`src/rtl/player_input_pkg.sv`:
```
// Shared types and default timing constants for the player input block.
package player_input_pkg;

  typedef enum logic [1:0] {
    IDLE      = 2'd0,
    PRESS_CHK = 2'd1,
    HELD      = 2'd2,
    REL_CHK   = 2'd3
  } chan_state_e;

  localparam int DB_TICKS_DEF     = 2;
  localparam int REPEAT_DELAY_DEF = 30;
  localparam int REPEAT_RATE_DEF  = 6;
  localparam int HOLD_W           = 8;

endpackage

```
`src/rtl/player_input_if.sv`:
```
// Pin bundle between the raw button inputs and the debounced game-side outputs.
interface player_input_if #(
  parameter int NUM_BTNS = 3
);
  // No handshake here: inputs are sampled every tick, level is held while the
  // button is accepted as down, press/release/repeat are one-tick strobes.
  logic [NUM_BTNS-1:0]   btn_raw_n_in;
  logic                  enable_in;
  logic [NUM_BTNS-1:0]   btn_level_out;
  logic [NUM_BTNS-1:0]   btn_press_out;
  logic [NUM_BTNS-1:0]   btn_release_out;
  logic [NUM_BTNS-1:0]   btn_repeat_out;
  logic [2*NUM_BTNS-1:0] state_dbg;

  modport master (
    output btn_raw_n_in, enable_in,
    input  btn_level_out, btn_press_out, btn_release_out, btn_repeat_out, state_dbg
  );

  modport slave (
    input  btn_raw_n_in, enable_in,
    output btn_level_out, btn_press_out, btn_release_out, btn_repeat_out, state_dbg
  );

endinterface

```
`src/rtl/input_channel_fsm.sv`:
```
// One button channel: synchroniser, debounce FSM and (with PLAYER_INPUT_REPEAT_EN)
// the hold counter that generates auto-repeat strobes.
module input_channel_fsm
  import player_input_pkg::*;
#(
  parameter int DB_TICKS     = DB_TICKS_DEF,
  parameter int REPEAT_DELAY = REPEAT_DELAY_DEF,
  parameter int REPEAT_RATE  = REPEAT_RATE_DEF
) (
  input  logic       clk_60Hz_game,
  input  logic       reset,
  input  logic       btn_raw_n,
  input  logic       enable_in,
  output logic       level_o,
  output logic       press_o,
  output logic       release_o,
  output logic       repeat_o,
  output logic [1:0] state_dbg
);

  localparam int               CNT_W  = $clog2(DB_TICKS + 1);
  localparam logic [CNT_W-1:0] DB_C   = CNT_W'(DB_TICKS);
  localparam logic [CNT_W-1:0] ONE_C  = CNT_W'(1);
  localparam bit               DB_ONE = (DB_TICKS == 1);

  if (DB_TICKS < 1 || DB_TICKS > 15) begin : g_bad_db
    $error("DB_TICKS out of range 1..15");
  end
  if (REPEAT_DELAY < 1 || REPEAT_DELAY > 255) begin : g_bad_delay
    $error("REPEAT_DELAY out of range 1..255");
  end
  if (REPEAT_RATE < 1 || REPEAT_RATE > 255) begin : g_bad_rate
    $error("REPEAT_RATE out of range 1..255");
  end

  logic             sync1_q, sync1_d, sync2_q, sync2_d;
  logic             en_q, en_d, run;
  chan_state_e      state_q, state_d;
  logic [CNT_W-1:0] cnt_q, cnt_d, cnt_inc;
  logic             level_q, level_d, press_q, press_d, release_q, release_d;

  // en_q delays re-arming by one tick so a held button is re-debounced from scratch.
  assign run     = enable_in && en_q;
  assign cnt_inc = cnt_q + ONE_C;

  always_comb begin
    sync1_d   = ~btn_raw_n;
    sync2_d   = sync1_q;
    en_d      = enable_in;
    state_d   = state_q;
    cnt_d     = cnt_q;
    level_d   = level_q;
    press_d   = 1'b0;
    release_d = 1'b0;
    if (!run) begin
      state_d = IDLE;
      cnt_d   = '0;
      level_d = 1'b0;
    end else begin
      case (state_q)
        IDLE: if (sync2_q) begin
          if (DB_ONE) begin
            state_d = HELD;
            level_d = 1'b1;
            press_d = 1'b1;
          end else begin
            state_d = PRESS_CHK;
            cnt_d   = ONE_C;
          end
        end
        PRESS_CHK: if (sync2_q) begin
          if (cnt_inc == DB_C) begin
            state_d = HELD;
            cnt_d   = '0;
            level_d = 1'b1;
            press_d = 1'b1;
          end else begin
            cnt_d = cnt_inc;
          end
        end else begin
          state_d = IDLE;
          cnt_d   = '0;
        end
        HELD: if (!sync2_q) begin
          if (DB_ONE) begin
            state_d   = IDLE;
            level_d   = 1'b0;
            release_d = 1'b1;
          end else begin
            state_d = REL_CHK;
            cnt_d   = ONE_C;
          end
        end
        REL_CHK: if (!sync2_q) begin
          if (cnt_inc == DB_C) begin
            state_d   = IDLE;
            cnt_d     = '0;
            level_d   = 1'b0;
            release_d = 1'b1;
          end else begin
            cnt_d = cnt_inc;
          end
        end else begin
          state_d = HELD;
          cnt_d   = '0;
        end
        default: begin
          state_d = IDLE;
          cnt_d   = '0;
          level_d = 1'b0;
        end
      endcase
    end
  end

  always_ff @(posedge clk_60Hz_game or posedge reset) begin
    if (reset) begin
      sync1_q   <= 1'b0;
      sync2_q   <= 1'b0;
      en_q      <= 1'b0;
      state_q   <= IDLE;
      cnt_q     <= '0;
      level_q   <= 1'b0;
      press_q   <= 1'b0;
      release_q <= 1'b0;
    end else begin
      sync1_q   <= sync1_d;
      sync2_q   <= sync2_d;
      en_q      <= en_d;
      state_q   <= state_d;
      cnt_q     <= cnt_d;
      level_q   <= level_d;
      press_q   <= press_d;
      release_q <= release_d;
    end
  end

`ifdef PLAYER_INPUT_REPEAT_EN
  localparam logic [HOLD_W-1:0] DELAY_C = HOLD_W'(REPEAT_DELAY);
  localparam logic [HOLD_W-1:0] RATE_C  = HOLD_W'(REPEAT_RATE);

  logic [HOLD_W-1:0] hold_q, hold_d, hold_inc, hold_target;
  logic              fired_q, fired_d, repeat_q, repeat_d;
  logic              enter_held, stay_held;

  // After the first repeat the counter restarts from zero against the faster rate,
  // so it never needs to count past REPEAT_DELAY.
  assign enter_held  = (state_d == HELD) && (state_q == IDLE || state_q == PRESS_CHK);
  assign stay_held   = (state_d == HELD) && (state_q == HELD);
  assign hold_inc    = hold_q + 8'd1;
  assign hold_target = fired_q ? RATE_C : DELAY_C;

  always_comb begin
    hold_d   = hold_q;
    fired_d  = fired_q;
    repeat_d = 1'b0;
    if (enter_held || state_d == IDLE) begin
      hold_d  = '0;
      fired_d = 1'b0;
    end else if (stay_held) begin
      if (hold_inc == hold_target) begin
        hold_d   = '0;
        fired_d  = 1'b1;
        repeat_d = 1'b1;
      end else begin
        hold_d = hold_inc;
      end
    end
  end

  always_ff @(posedge clk_60Hz_game or posedge reset) begin
    if (reset) begin
      hold_q   <= '0;
      fired_q  <= 1'b0;
      repeat_q <= 1'b0;
    end else begin
      hold_q   <= hold_d;
      fired_q  <= fired_d;
      repeat_q <= repeat_d;
    end
  end

  assign repeat_o = repeat_q;
`else
  assign repeat_o = 1'b0;
`endif

  assign level_o   = level_q;
  assign press_o   = press_q;
  assign release_o = release_q;
  assign state_dbg = state_q;

endmodule

```
`src/rtl/player_input_processor.sv`:
```
// Debounced player buttons: NUM_BTNS independent channels. Define
// PLAYER_INPUT_REPEAT_EN to build in the auto-repeat strobes.
module player_input_processor
  import player_input_pkg::*;
#(
  parameter int NUM_BTNS     = 3,
  parameter int DB_TICKS     = DB_TICKS_DEF,
  parameter int REPEAT_DELAY = REPEAT_DELAY_DEF,
  parameter int REPEAT_RATE  = REPEAT_RATE_DEF
) (
  input logic           clk_60Hz_game,
  input logic           reset,
  player_input_if.slave pin
);

  logic [NUM_BTNS-1:0]   level_w, press_w, release_w, repeat_w;
  logic [2*NUM_BTNS-1:0] state_w;

  for (genvar i = 0; i < NUM_BTNS; i++) begin : g_chan
    input_channel_fsm #(
      .DB_TICKS    (DB_TICKS),
      .REPEAT_DELAY(REPEAT_DELAY),
      .REPEAT_RATE (REPEAT_RATE)
    ) u_chan (
      .clk_60Hz_game(clk_60Hz_game),
      .reset        (reset),
      .btn_raw_n    (pin.btn_raw_n_in[i]),
      .enable_in    (pin.enable_in),
      .level_o      (level_w[i]),
      .press_o      (press_w[i]),
      .release_o    (release_w[i]),
      .repeat_o     (repeat_w[i]),
      .state_dbg    (state_w[2*i +: 2])
    );
  end

  assign pin.btn_level_out   = level_w;
  assign pin.btn_press_out   = press_w;
  assign pin.btn_release_out = release_w;
  assign pin.btn_repeat_out  = repeat_w;
  assign pin.state_dbg       = state_w;

endmodule

```
`src/flat_wrapper.sv`:
```
// flat-port wrapper written by rule: the top's interface ports become plain ports
module player_input_processor_flat import player_input_pkg::*;
#(
  parameter int NUM_BTNS     = 3,
  parameter int DB_TICKS     = DB_TICKS_DEF,
  parameter int REPEAT_DELAY = REPEAT_DELAY_DEF,
  parameter int REPEAT_RATE  = REPEAT_RATE_DEF
)
  (clk_60Hz_game, reset, pin_btn_raw_n_in, pin_enable_in, pin_btn_level_out, pin_btn_press_out, pin_btn_release_out, pin_btn_repeat_out, pin_state_dbg);
  player_input_if #(.NUM_BTNS(NUM_BTNS)) pin_i ();
  input logic clk_60Hz_game;
  input logic reset;
  input wire logic [$bits(pin_i.btn_raw_n_in)-1:0] pin_btn_raw_n_in;
  input wire logic [$bits(pin_i.enable_in)-1:0] pin_enable_in;
  output wire logic [$bits(pin_i.btn_level_out)-1:0] pin_btn_level_out;
  output wire logic [$bits(pin_i.btn_press_out)-1:0] pin_btn_press_out;
  output wire logic [$bits(pin_i.btn_release_out)-1:0] pin_btn_release_out;
  output wire logic [$bits(pin_i.btn_repeat_out)-1:0] pin_btn_repeat_out;
  output wire logic [$bits(pin_i.state_dbg)-1:0] pin_state_dbg;
  assign pin_i.btn_raw_n_in = pin_btn_raw_n_in;
  assign pin_i.enable_in = pin_enable_in;
  assign pin_btn_level_out = pin_i.btn_level_out;
  assign pin_btn_press_out = pin_i.btn_press_out;
  assign pin_btn_release_out = pin_i.btn_release_out;
  assign pin_btn_repeat_out = pin_i.btn_repeat_out;
  assign pin_state_dbg = pin_i.state_dbg;
  player_input_processor #(.NUM_BTNS(NUM_BTNS), .DB_TICKS(DB_TICKS), .REPEAT_DELAY(REPEAT_DELAY), .REPEAT_RATE(REPEAT_RATE)) u_core (.clk_60Hz_game(clk_60Hz_game), .reset(reset), .pin(pin_i));
endmodule
```
`config.mk`:
```
export PLATFORM = ihp-sg13g2
export DESIGN_NAME = player_input_processor_flat
export DESIGN_NICKNAME = d
export VERILOG_FILES = /design/src/rtl/player_input_pkg.sv /design/src/rtl/player_input_if.sv /design/src/rtl/input_channel_fsm.sv /design/src/rtl/player_input_processor.sv /design/src/flat_wrapper.sv
export SDC_FILE = /design/constraint.sdc
export NUM_CORES = 1
export LEC_CHECK = 0
export BUFFER_PORTS_ARGS = -buffer_cell sg13g2_buf_2
export CAP_MARGIN = 20
export CORE_MARGIN = 22
export CORE_UTILIZATION = 30
export CTS_CLUSTER_DIAMETER = 60
export DETAILED_ROUTE_END_ITERATION = 8
export SYNTH_ARGS = -nofsm -noshare
export SYNTH_HDL_FRONTEND = slang
export SYNTH_SLANG_ARGS = --single-unit
```
`constraint.sdc`:
```
create_clock -name clk_60Hz_game -period 1.94 [get_ports clk_60Hz_game]
set_input_delay 0.194 -clock clk_60Hz_game [delete_from_list [all_inputs] [get_ports clk_60Hz_game]]
set_output_delay 0.194 -clock clk_60Hz_game [all_outputs]
set_load 0.005 [all_outputs]
```
==> results of run 1 <==
[final timing paths]
path,from,endpoint,slack (ns),cells past startpoint
max in group asynchronous,reset,u_core.g_chan[0].u_chan.press_o,1.24,4
worst max-delay path,u_core.g_chan[1].u_chan.state_dbg[0],u_core.g_chan[1].u_chan.level_o,1.04,4
min in group asynchronous,reset,u_core.g_chan[2].u_chan.cnt_q[1],0.25,2
worst max register to register,u_core.g_chan[1].u_chan.state_dbg[0],u_core.g_chan[1].u_chan.level_o,1.04,4
worst min-delay path,pin_btn_raw_n_in[2],u_core.g_chan[2].u_chan.sync1_q,0.1,2
worst min register to register,u_core.g_chan[0].u_chan.sync1_q,u_core.g_chan[0].u_chan.sync2_q,0.20,0
[state kept, by name, summed over array words and instances, names as in the netlist]
register / cells
u_core.g_chan.u_chan.cnt_q: 6
u_core.g_chan.u_chan.en_q: 1
u_core.g_chan.u_chan.level_o: 3
u_core.g_chan.u_chan.press_o: 3
u_core.g_chan.u_chan.release_o: 3
u_core.g_chan.u_chan.state_dbg: 6
u_core.g_chan.u_chan.sync1_q: 3
u_core.g_chan.u_chan.sync2_q: 3
[cells in the final DEF, fill, tap and decap left out]
| master | instances |
|---|---|
| a21oi_1 | 7 |
| and2_1 | 1 |
| and3_1 | 6 |
| buf_1 | 6 |
| buf_2 | 20 |
| buf_4 | 5 |
| dfrbpq_1 | 28 |
| inv_1 | 11 |
| nand2_1 | 2 |
| nand2_2 | 1 |
| nand3b_1 | 6 |
| nor2_1 | 7 |
| nor2_2 | 2 |
| nor4_1 | 6 |
| o21ai_1 | 12 |
| tielo | 3 |
| xor2_1 | 3 |
[worst max-delay path, stage by stage (launching register included)]
cell and delay, ns:
dfrbpq_1 0.23, nand3b_1 0.26, nor2_2 0.12, o21ai_1 0.08, a21oi_1 0.08
[cells by family after synthesis]
group           Yosys count
simple gates             31
flops                    28
buf+inv                  25
compound gates           19
xor+xnor                  3
other cells               1
[final cells by class]
type	count	area (um2)
Fill cell	427	4300
Inverter	11	59.9
Clock buffer	5	72.6
Tie cell	3	21.8
Sequential cell	28	1370
Multi-Input combinational cell	53	541
Timing Repair Buffer	26	225
[metrics by stage]
stage | hold slack, ns | utilization
global placement | 0.186 | 0.337
detailed placement | 0.184 | 0.337
global route | 0.0871 | 0.348
floorplan | 0.184 | -
finish | 0.0986 | 0.348
CTS | 0.0959 | 0.348
[routing by layer]
metal / global-route usage / share of wire / vias up
Metal1: - / - / 404
Metal2: 0.0741 / 0.57 / 308
Metal3: 0.0417 / 0.43 / 4
Metal4: 0 / 0.0042 / 0
Metal5: 0 / 0 / -
[power groups by stage]
| stage | clock network (W) | logic, W | registers (W) |
|---|---|---|---|
| 6_report | 0.000207 | 0.0000332 | 0.000793 |
| 5_1_grt | 0.000230 | 0.0000382 | 0.000793 |
| 4_1_cts | 0.000212 | 0.0000341 | 0.000793 |
| 3_5_place_dp | 0 | 0.0000339 | 0.000803 |
| 3_3_place_gp | 0 | 0.0000325 | 0.000803 |
| 2_1_floorplan | 0 | 0.0000215 | 0.000802 |
==> reports/qor.csv, run 1 <==
stage;metric;value;unit
timing;count of pins over their slew limit;0;
clock_tree;# hold bufs at CTS;0;
setup_path;crit-path max FO;6;
clock_tree;CTS buffer count;5;
pwr;Power Total;0.00103;W
floorplanning;CORE AREA;6590;um2
pwr;VDD IR max;2050;uV
worst_hold_path;hold crit path type;in -> reg;
layout;area delta synth->final;10.1;%
route;Via density;5.68;
route;vias;716;
timing;Finish-stage setup viols;0;
route;router iterations before antenna repair;4;
clock_tree;# clock sinks;28;
placement;Post-DP Area;2220;um2
setup_path;Worst Setup Start Kind;flip-flop;
layout;Non-Filler Instances;126;
clock_tree;# Post-CTS Setup Buffers;0;
synthesis;#FFs+latches synth;28;
placement;Cell Count Post-Placement;121;
clock_tree;clock slew at reported path FFs;0.05;ns
route;routed wire length;3090;um
timing;crit path time final;0.895;ns
floorplanning;cell row count;21;
synthesis;dominant cells by area after synthesis;dfrbpq_1 66%, o21ai_1 5.2%, buf_1 4.9%, and3_1 3.7%, nand3b_1 3.7%;
synthesis;compound-cell area share of the yosys netlist;0.0828;
timing;post-route setup slack;1.04;ns
global_routing;vias in the first global route;731;
status;status;completed;
pwr;NetSw;0.000139;W
synthesis;syn avg cell area;19.4;um2
synthesis;Seq/Total Area, Yosys;0.659;
timing;Worst Tran Pin Value;0.261;ns
floorplanning;I/O pin cnt;24;
layout;Ant. Diodes;0;
layout;Final Instance Area;2290;um2
synthesis;commonest cells in the netlist;28 x dfrbpq_1, 14 x buf_1, 12 x o21ai_1;
synthesis;unique cell type count in the Yosys netlist;15;
pwr;combinational share of power;0.032;
synthesis;top-area cell type share of the netlist area;0.659;
pwr;Clock power frac;0.200;
pwr;sequential power share;0.767;
timing;RSZ-0062 raised after global routing;no;
pwr;total power per unit cell area;451;nW/um2
timing;clock skew;0.00633;ns
placement;Routability Congestion;0.492;
layout;nets;134;
setup_path;critical path class;reg -> reg;
route;Metal2 Wirelength;1750;um
floorplanning;starting density of the core;0.316;
timing;Max Freq;1.12;GHz
route;Final ANT Viol Nets;0;
global_routing;first-pass GRT wire length;4750;um
floorplanning;DIE AREA;16200;um2
synthesis;Synth area leader;dfrbpq_1;
timing;final period utilization;0.461;
synthesis;Yosys Warn Count;1;
route;DRT iter0 DRCs;42;
pwr;Pleak;277;nW
placement;dpl hpwl;2450;um
setup_path;Worst EP required;2.01;ns
clock_tree;clock root buffer;buf_4;
timing;worst rel slew slack;0.896;
global_routing;largest net degree at the start of global routing;8;
clock_tree;worst skew pair latency;0.19;ns
setup_path;Critical Path Sink Type;flip-flop;
synthesis;Netlist Area Pre-Place;2080;um2
pwr;Internal;0.000894;W
clock_tree;CTS tree;built;
route;drt drc;0;
route;Metal4 wire len;13;um
setup_path;Worst EP arrival;0.96;ns
route;Metal3 Wirelength;1330;um
synthesis;largest family of logic cells by synthesized area;simple AND/OR/NAND/NOR gates;
synthesis;top-count cell post-synth;dfrbpq_1;
synthesis;cell count after synthesis;107;
pwr;Sw Share;0.135;
timing;Setup TNS;0;ns
global_routing;final global-route overflow total;0;
floorplanning;# Taps;0;
synthesis;simple-gate share of the synthesized area;0.156;
clock_tree;H-tree depth;2;
timing;max-fanout violation count;0;
layout;layout cell share with drive strength beyond 1;0.222;
flow_run;maximum capacitance violations;0;
timing;Final Hold Vio Count;0;
synthesis;portion of netlist area occupied by mux cells;0;
synthesis;most common flop cell mapped by yosys;dfrbpq_1;
clock_tree;Post-CTS Resized;0;
floorplanning;die height;127;um
floorplanning;die width;127;um
clock_tree;Clock Tree Buf Depth;2;
route;wire length per cell;24.5;um
placement;Port Buffers;20;
placement;pre-CTS setup slack;0.999;ns
global_routing;initial antenna violation count;0;
synthesis;post-synthesis xor/xnor area fraction;0.0209;
global_routing;GRT Util Overall;0.0279;
No activity file was read; power rests on OpenSTA's default activity.
==> inputs of run 2 (changes only) <==
==> constraint.sdc (replaced) <==
create_clock -name clk_60Hz_game -period 0.9 [get_ports clk_60Hz_game]
set_input_delay 0.09 -clock clk_60Hz_game [delete_from_list [all_inputs] [get_ports clk_60Hz_game]]
set_output_delay 0.09 -clock clk_60Hz_game [all_outputs]
set_load 0.005 [all_outputs]
==> reports/qor.csv, run 2 (synthesis gave the netlist of run 1 again) <==
stage;metric;value;unit;change
setup_path;Worst EP required;0.98;ns;-1.03 ns
route;Metal3 Wirelength;1470;um;+11%
timing;final period utilization;0.946;;+0.485
layout;Filler Cells Inserted;412;;-3.5%
clock_tree;clock root buffer;buf_4;;
timing;Worst Tran Pin Value;0.221;ns;-0.0402 ns
route;router iterations before antenna repair;4;;unchanged
setup_path;Critical Path Sink Type;flip-flop;;
route;Metal4 wire len;87;um;+570%
timing;crit path time final;0.852;ns;-0.0435 ns
placement;pre-CTS setup slack;0.0367;ns;-0.962 ns
global_routing;first-pass GRT wire length;4920;um;+3.6%
pwr;Power Total;0.00226;W;+120%
setup_path;CP max stage cell;dfrbpq_1;;
setup_path;critical path class;reg -> reg;;
worst_hold_path;Worst Hold Path EP;u_core.g_chan[2].u_chan.level_o;;
timing;Final Hold Vio Count;0;;unchanged
route;vias;826;;+15%
floorplanning;die height;127;um;unchanged
setup_path;delay-heaviest family, CP;simple AND/OR/NAND/NOR gates;;
pwr;VDD IR max;8350;uV;+310%
route;wire length per cell;22.9;um;-6.7%
route;Via density;5.74;;+0.94%
setup_path;Worst EP arrival;0.93;ns;-0.03 ns
timing;worst rel slew slack;0.912;;+0.0160
floorplanning;CORE AREA;6590;um2;unchanged
placement;Port Buffers;20;;unchanged
clock_tree;clock slew at reported path FFs;0.05;ns;about the same
global_routing;initial antenna violation count;0;;unchanged
timing;post-route setup slack;0.0482;ns;-0.997 ns
setup_path;crit-path max FO;4;;-2
timing;count of pins over their slew limit;0;;unchanged
floorplanning;cell row count;21;;unchanged
floorplanning;starting density of the core;0.316;;unchanged
layout;area delta synth->final;21.4;%;
clock_tree;CTS tree;built;;
setup_path;Max stage delay on crit path;0.22;ns;-0.04 ns
route;drt drc;0;;unchanged
worst_hold_path;hold crit path type;in -> reg;;
clock_tree;Clock Tree Buf Depth;2;;unchanged
setup_path;reg2reg end;u_core.g_chan[0].u_chan.cnt_q[1];;
setup_path;CP cell instances;xor2_1 -> nand3b_1 -> o21ai_1 -> and3_1;;
layout;most frequent cells in the layout;27 x dfrbpq_1, 21 x buf_2, 14 x buf_1;;
worst_hold_path;Hold Crit Depth;3;;+1
route;DRT iter0 DRCs;48;;+14%
floorplanning;# Taps;0;;unchanged
global_routing;final global-route overflow total;0;;unchanged
clock_tree;H-tree depth;2;;unchanged
global_routing;GRT Util Overall;0.0283;;+0.000382
route;DR top layer;Metal4;;
route;Final ANT Viol Nets;0;;unchanged
placement;dpl hpwl;2400;um;-2.0%
setup_path;Reg-to-Reg Start;u_core.g_chan[0].u_chan.sync2_q;;
timing;clock skew;0.00477;ns;-0.00157 ns
layout;nets;152;;+13%
worst_hold_path;hold wc startpoint;pin_enable_in;;
timing;Max Freq;1.17;GHz;+5.1%
layout;post-layout util;0.383;;+0.0355
global_routing;vias in the first global route;798;;+9.2%
layout;layout cell share with drive strength beyond 1;0.243;;+0.0208
placement;Routability Congestion;0.493;;+0.31%
timing;max-fanout violation count;0;;unchanged
clock_tree;# clock sinks;28;;unchanged
global_routing;largest net degree at the start of global routing;9;;+1
status;status;completed;;
layout;Ant. Diodes;0;;unchanged
floorplanning;die width;127;um;unchanged
setup_path;R2R depth;4;;unchanged
timing;Finish-stage setup viols;0;;unchanged
route;Metal2 Wirelength;1740;um;-0.57%
floorplanning;I/O pin cnt;24;;unchanged
layout;Storage cell area;1370;um2;+0.13%
pwr;total power per unit cell area;895;nW/um2;+98%
flow_run;maximum capacitance violations;0;;unchanged
layout;commonest non-fill, non-tap cell in the layout;dfrbpq_1;;
floorplanning;DIE AREA;16200;um2;unchanged
route;routed wire length;3300;um;+6.6%
clock_tree;worst skew pair latency;0.20;ns;about the same
pwr;Pleak;267;nW;-3.5%
setup_path;Worst Setup Start Kind;flip-flop;;
setup_path;R2R Setup Slk;0.05;ns;-1.00 ns
layout;multi-input logic area;541;um2;unchanged
clock_tree;CTS buffer count;5;;unchanged
setup_path;crit path buf inv count;0;;unchanged
## run 2: cell types whose count changed in the layout (fill, tap and decap cells not counted), sizes merged
cell,previous run,this run
buf,31,45
dlygate4sd3,0,4
## run 2: worst reg2reg max path, stage delays in order (launching register included)
cell,delay [ns]
dfrbpq_1,0.22
xor2_1,0.19
nand3b_1,0.13
o21ai_1,0.06
and3_1,0.14
## run 2: cell type report
class / instances / area share
inverters: 11 / 0.0237
multi-input cells: 53 / 0.214
repair buffers: 44 / 0.181
clock buffers: 5 / 0.0287
flip-flops and latches: 28 / 0.544
tie cells: 3 / 0.00862
## run 2: how the worst max path moves through the flow
| stage | start | end | slack, ns | depth (start not counted) |
|---|---|---|---|---|
| after CTS | u_core.g_chan[2].u_chan.state_dbg[1] | u_core.g_chan[2].u_chan.cnt_q[1] | 0.008 | 4 |
| after detailed placement | u_core.g_chan[2].u_chan.state_dbg[1] | u_core.g_chan[2].u_chan.cnt_q[1] | 0.04 | 4 |
| final | u_core.g_chan[0].u_chan.sync2_q | u_core.g_chan[0].u_chan.cnt_q[1] | 0.05 | 4 |
| after floorplan | reset | u_core.g_chan[0].u_chan.cnt_q[0] | 0.12 | 1 |
| after global routing | u_core.g_chan[1].u_chan.state_dbg[1] | u_core.g_chan[1].u_chan.cnt_q[1] | -0.01 | 4 |
| after global placement | u_core.g_chan[2].u_chan.state_dbg[1] | u_core.g_chan[2].u_chan.cnt_q[1] | 0.09 | 4 |
## run 2: metrics by stage
| step | hold slack, ns | cells | TNS, ns | instance area [um2] |
|---|---|---|---|---|
| finish | 0.0921 | 144 | 0 | 2530 |
| CTS | 0.0979 | 135 | 0 | 2440 |
| global route | 0.102 | 144 | -0.0209 | 2530 |
| detailed placement | 0.184 | 126 | 0 | 2310 |
| global placement | 0.186 | 126 | 0 | 2310 |
| floorplan | 0.122 | 109 | 0 | 2100 |
## run 2: routing by layer
metal   vias to the layer above  track usage
Metal1                      443            -
Metal2                      366       0.0685
Metal3                       17       0.0472
Metal4                        0            0
Metal5                        -            0
## run 2: repair_timing
action / in CTS / in global routing
setup buffers: 0 / 9
gates cloned: 0 / 0
hold buffers: 4 / 0
pin swaps: 1 / 6
setup endpoints to repair: 1 / 7
endpoints found under the hold margin: 4 / 0
gates resized for setup: 0 / 1
## run 2: power breakdown
part	switching, W	internal (W)
Clock	0.000241	0.000205
Sequential	0.0000134	0.00170
Combinational	0.0000518	0.0000521
==> inputs of run 3 (changes only) <==
==> constraint.sdc (replaced) <==
create_clock -name clk_60Hz_game -period 0.8 [get_ports clk_60Hz_game]
set_input_delay 0.08 -clock clk_60Hz_game [delete_from_list [all_inputs] [get_ports clk_60Hz_game]]
set_output_delay 0.08 -clock clk_60Hz_game [all_outputs]
set_load 0.005 [all_outputs]
==> reports/qor.csv, run 3 (synthesis gave the netlist of run 1 again) <==
stage;metric;value;unit;change
worst_hold_path;Worst Hold Path EP;u_core.g_chan[1].u_chan.state_dbg[1];;
global_routing;largest net degree at the start of global routing;9;;unchanged
placement;Post-DP Area;2370;um2;+2.8%
placement;pre-CTS setup slack;-0.0142;ns;-0.0509 ns
status;status;completed;;
clock_tree;H-tree depth;2;;unchanged
route;router iterations before antenna repair;4;;unchanged
setup_path;Worst EP arrival;0.85;ns;-0.08 ns
timing;Final Hold Vio Count;0;;unchanged
layout;post-layout util;0.401;;+0.0182
global_routing;initial antenna violation count;0;;unchanged
clock_tree;CTS buffer count;5;;unchanged
timing;Worst Tran Pin Value;0.167;ns;-0.0540 ns
layout;nets;166;;+9.2%
setup_path;Critical Path Sink Type;flip-flop;;
layout;multi-input logic area;544;um2;+0.67%
route;Final ANT Viol Nets;0;;unchanged
setup_path;R2R depth;4;;unchanged
pwr;Pleak;259;nW;-2.9%
global_routing;first-pass GRT wire length;5350;um;+8.6%
clock_tree;Clock Tree Buf Depth;2;;unchanged
route;vias;876;;+6.1%
timing;Finish-stage setup viols;0;;unchanged
timing;worst rel slew slack;0.933;;+0.0216
timing;post-route setup slack;0.0300;ns;-0.0182 ns
setup_path;Crit path depth;4;;unchanged
setup_path;reg2reg end;u_core.g_chan[0].u_chan.cnt_q[1];;
placement;Port Buffers;20;;unchanged
route;routed wire length;3720;um;+13%
setup_path;crit-path max FO;3;;-1
layout;Storage cell area;1390;um2;+0.92%
route;Via density;5.54;;-3.3%
clock_tree;worst skew pair latency;0.20;ns;about the same
global_routing;GRT Util Overall;0.0314;;+0.00312
clock_tree;# clock sinks;28;;unchanged
floorplanning;cell row count;21;;unchanged
setup_path;Worst EP required;0.88;ns;-0.10 ns
setup_path;CP max stage cell;dfrbpq_2;;
floorplanning;CORE AREA;6590;um2;unchanged
timing;Max Freq;1.30;GHz;+11%
layout;commonest non-fill, non-tap cell in the layout;buf_2;;
worst_hold_path;hold wc startpoint;pin_enable_in;;
placement;dpl hpwl;2720;um;+14%
timing;RSZ-0062 raised after global routing;yes;;
route;wire length per cell;23.6;um;+2.9%
floorplanning;DIE AREA;16200;um2;unchanged
clock_tree;clock root buffer;buf_4;;
placement;Cell Count Post-Placement;134;;+6.3%
timing;crit path time final;0.770;ns;-0.0818 ns
global_routing;vias in the first global route;842;;+5.5%
setup_path;CP cell instances;xor2_1 -> nand3b_1 -> o21ai_1 -> and3_1;;
layout;layout cell share with drive strength beyond 1;0.297;;+0.0544
global_routing;final global-route overflow total;0;;unchanged
setup_path;crit path buf inv count;0;;unchanged
floorplanning;# Taps;0;;unchanged
route;drt drc;0;;unchanged
route;DRT iter0 DRCs;56;;+17%
layout;area delta synth->final;27.1;%;
placement;Routability Congestion;0.495;;+0.36%
floorplanning;die width;127;um;unchanged
worst_hold_path;Hold Crit Depth;3;;unchanged
layout;Ant. Diodes;0;;unchanged
layout;most frequent cells in the layout;26 x buf_2, 24 x buf_1, 20 x dfrbpq_1;;
setup_path;Reg-to-Reg Start;u_core.g_chan[0].u_chan.sync2_q;;
setup_path;Max stage delay on crit path;0.20;ns;-0.02 ns
setup_path;critical path class;reg -> reg;;
layout;Final Instance Area;2650;um2;+4.7%
pwr;VDD IR max;5210;uV;-38%
setup_path;Worst Setup Start Kind;flip-flop;;
layout;Filler Cells Inserted;413;;+0.24%
worst_hold_path;hold crit path type;in -> reg;;
setup_path;delay-heaviest family, CP;simple AND/OR/NAND/NOR gates;;
clock_tree;clock slew at reported path FFs;0.05;ns;about the same
timing;count of pins over their slew limit;0;;unchanged
pwr;total power per unit cell area;971;nW/um2;+8.5%
timing;Setup TNS;0;ns;unchanged
timing;clock skew;0.00324;ns;-0.00152 ns
timing;final period utilization;0.962;;+0.0160
floorplanning;die height;127;um;unchanged
clock_tree;CTS tree;built;;
setup_path;R2R Setup Slk;0.03;ns;-0.02 ns
floorplanning;starting density of the core;0.316;;unchanged
flow_run;maximum capacitance violations;0;;unchanged
timing;max-fanout violation count;0;;unchanged
layout;Non-Filler Instances;158;;+9.7%
floorplanning;I/O pin cnt;24;;unchanged
run 3: per-stage QoR:
step	total power [W]	hold slack, ns
5_1_grt	0.00264	0.110
2_1_floorplan	0.00200	0.112
3_5_place_dp	0.00206	0.185
4_1_cts	0.00257	0.101
6_report	0.00257	0.103
3_3_place_gp	0.00205	0.185
run 3: repair_timing:
item / in CTS / in global routing
endpoints found under the hold margin: 4 / 0
pin swaps: 3 / 15
setup buffers: 2 / 13
setup endpoints to repair: 3 / 14
gates resized for setup: 2 / 12
hold buffers: 4 / 0
run 3: final cells by class:
class	count	area share
Clock buffer	5	0.0274
Inverter	11	0.0226
Multi-Input combinational cell	53	0.206
Sequential cell	28	0.524
Tie cell	3	0.00823
Timing Repair Buffer	58	0.212
run 3: where the power goes:
part / switching [W] / internal (W)
Sequential: 0.0000110 / 0.00191
Combinational: 0.0000691 / 0.0000682
Clock: 0.000275 / 0.000231
Total: 0.000355 / 0.00221
run 3: worst max-delay path by stage:
stage                                          from                                   end  slack, ns
2_1_floorplan  u_core.g_chan[0].u_chan.state_dbg[1]      u_core.g_chan[0].u_chan.cnt_q[1]       0.02
3_3_place_gp       u_core.g_chan[0].u_chan.cnt_q[0]  u_core.g_chan[0].u_chan.state_dbg[1]       0.04
3_5_place_dp       u_core.g_chan[0].u_chan.cnt_q[0]  u_core.g_chan[0].u_chan.state_dbg[1]      -0.01
4_1_cts            u_core.g_chan[1].u_chan.cnt_q[1]       u_core.g_chan[1].u_chan.level_o      0.009
5_1_grt            u_core.g_chan[2].u_chan.cnt_q[0]       u_core.g_chan[2].u_chan.level_o      -0.03
6_report            u_core.g_chan[0].u_chan.sync2_q      u_core.g_chan[0].u_chan.cnt_q[1]       0.03
run 3: worst register-to-register path: stages (launching register included):
cell and delay [ns]:
dfrbpq_2 0.20, xor2_1 0.14, nand3b_1 0.12, o21ai_1 0.07, and3_1 0.13
run 3: metal layers:
| metal | GRT usage | routed length (um) |
|---|---|---|
| Metal2 | 0.0800 | 2150 |
| Metal4 | 0 | 47 |
| Metal3 | 0.0495 | 1530 |
| Metal5 | 0 | 0 |
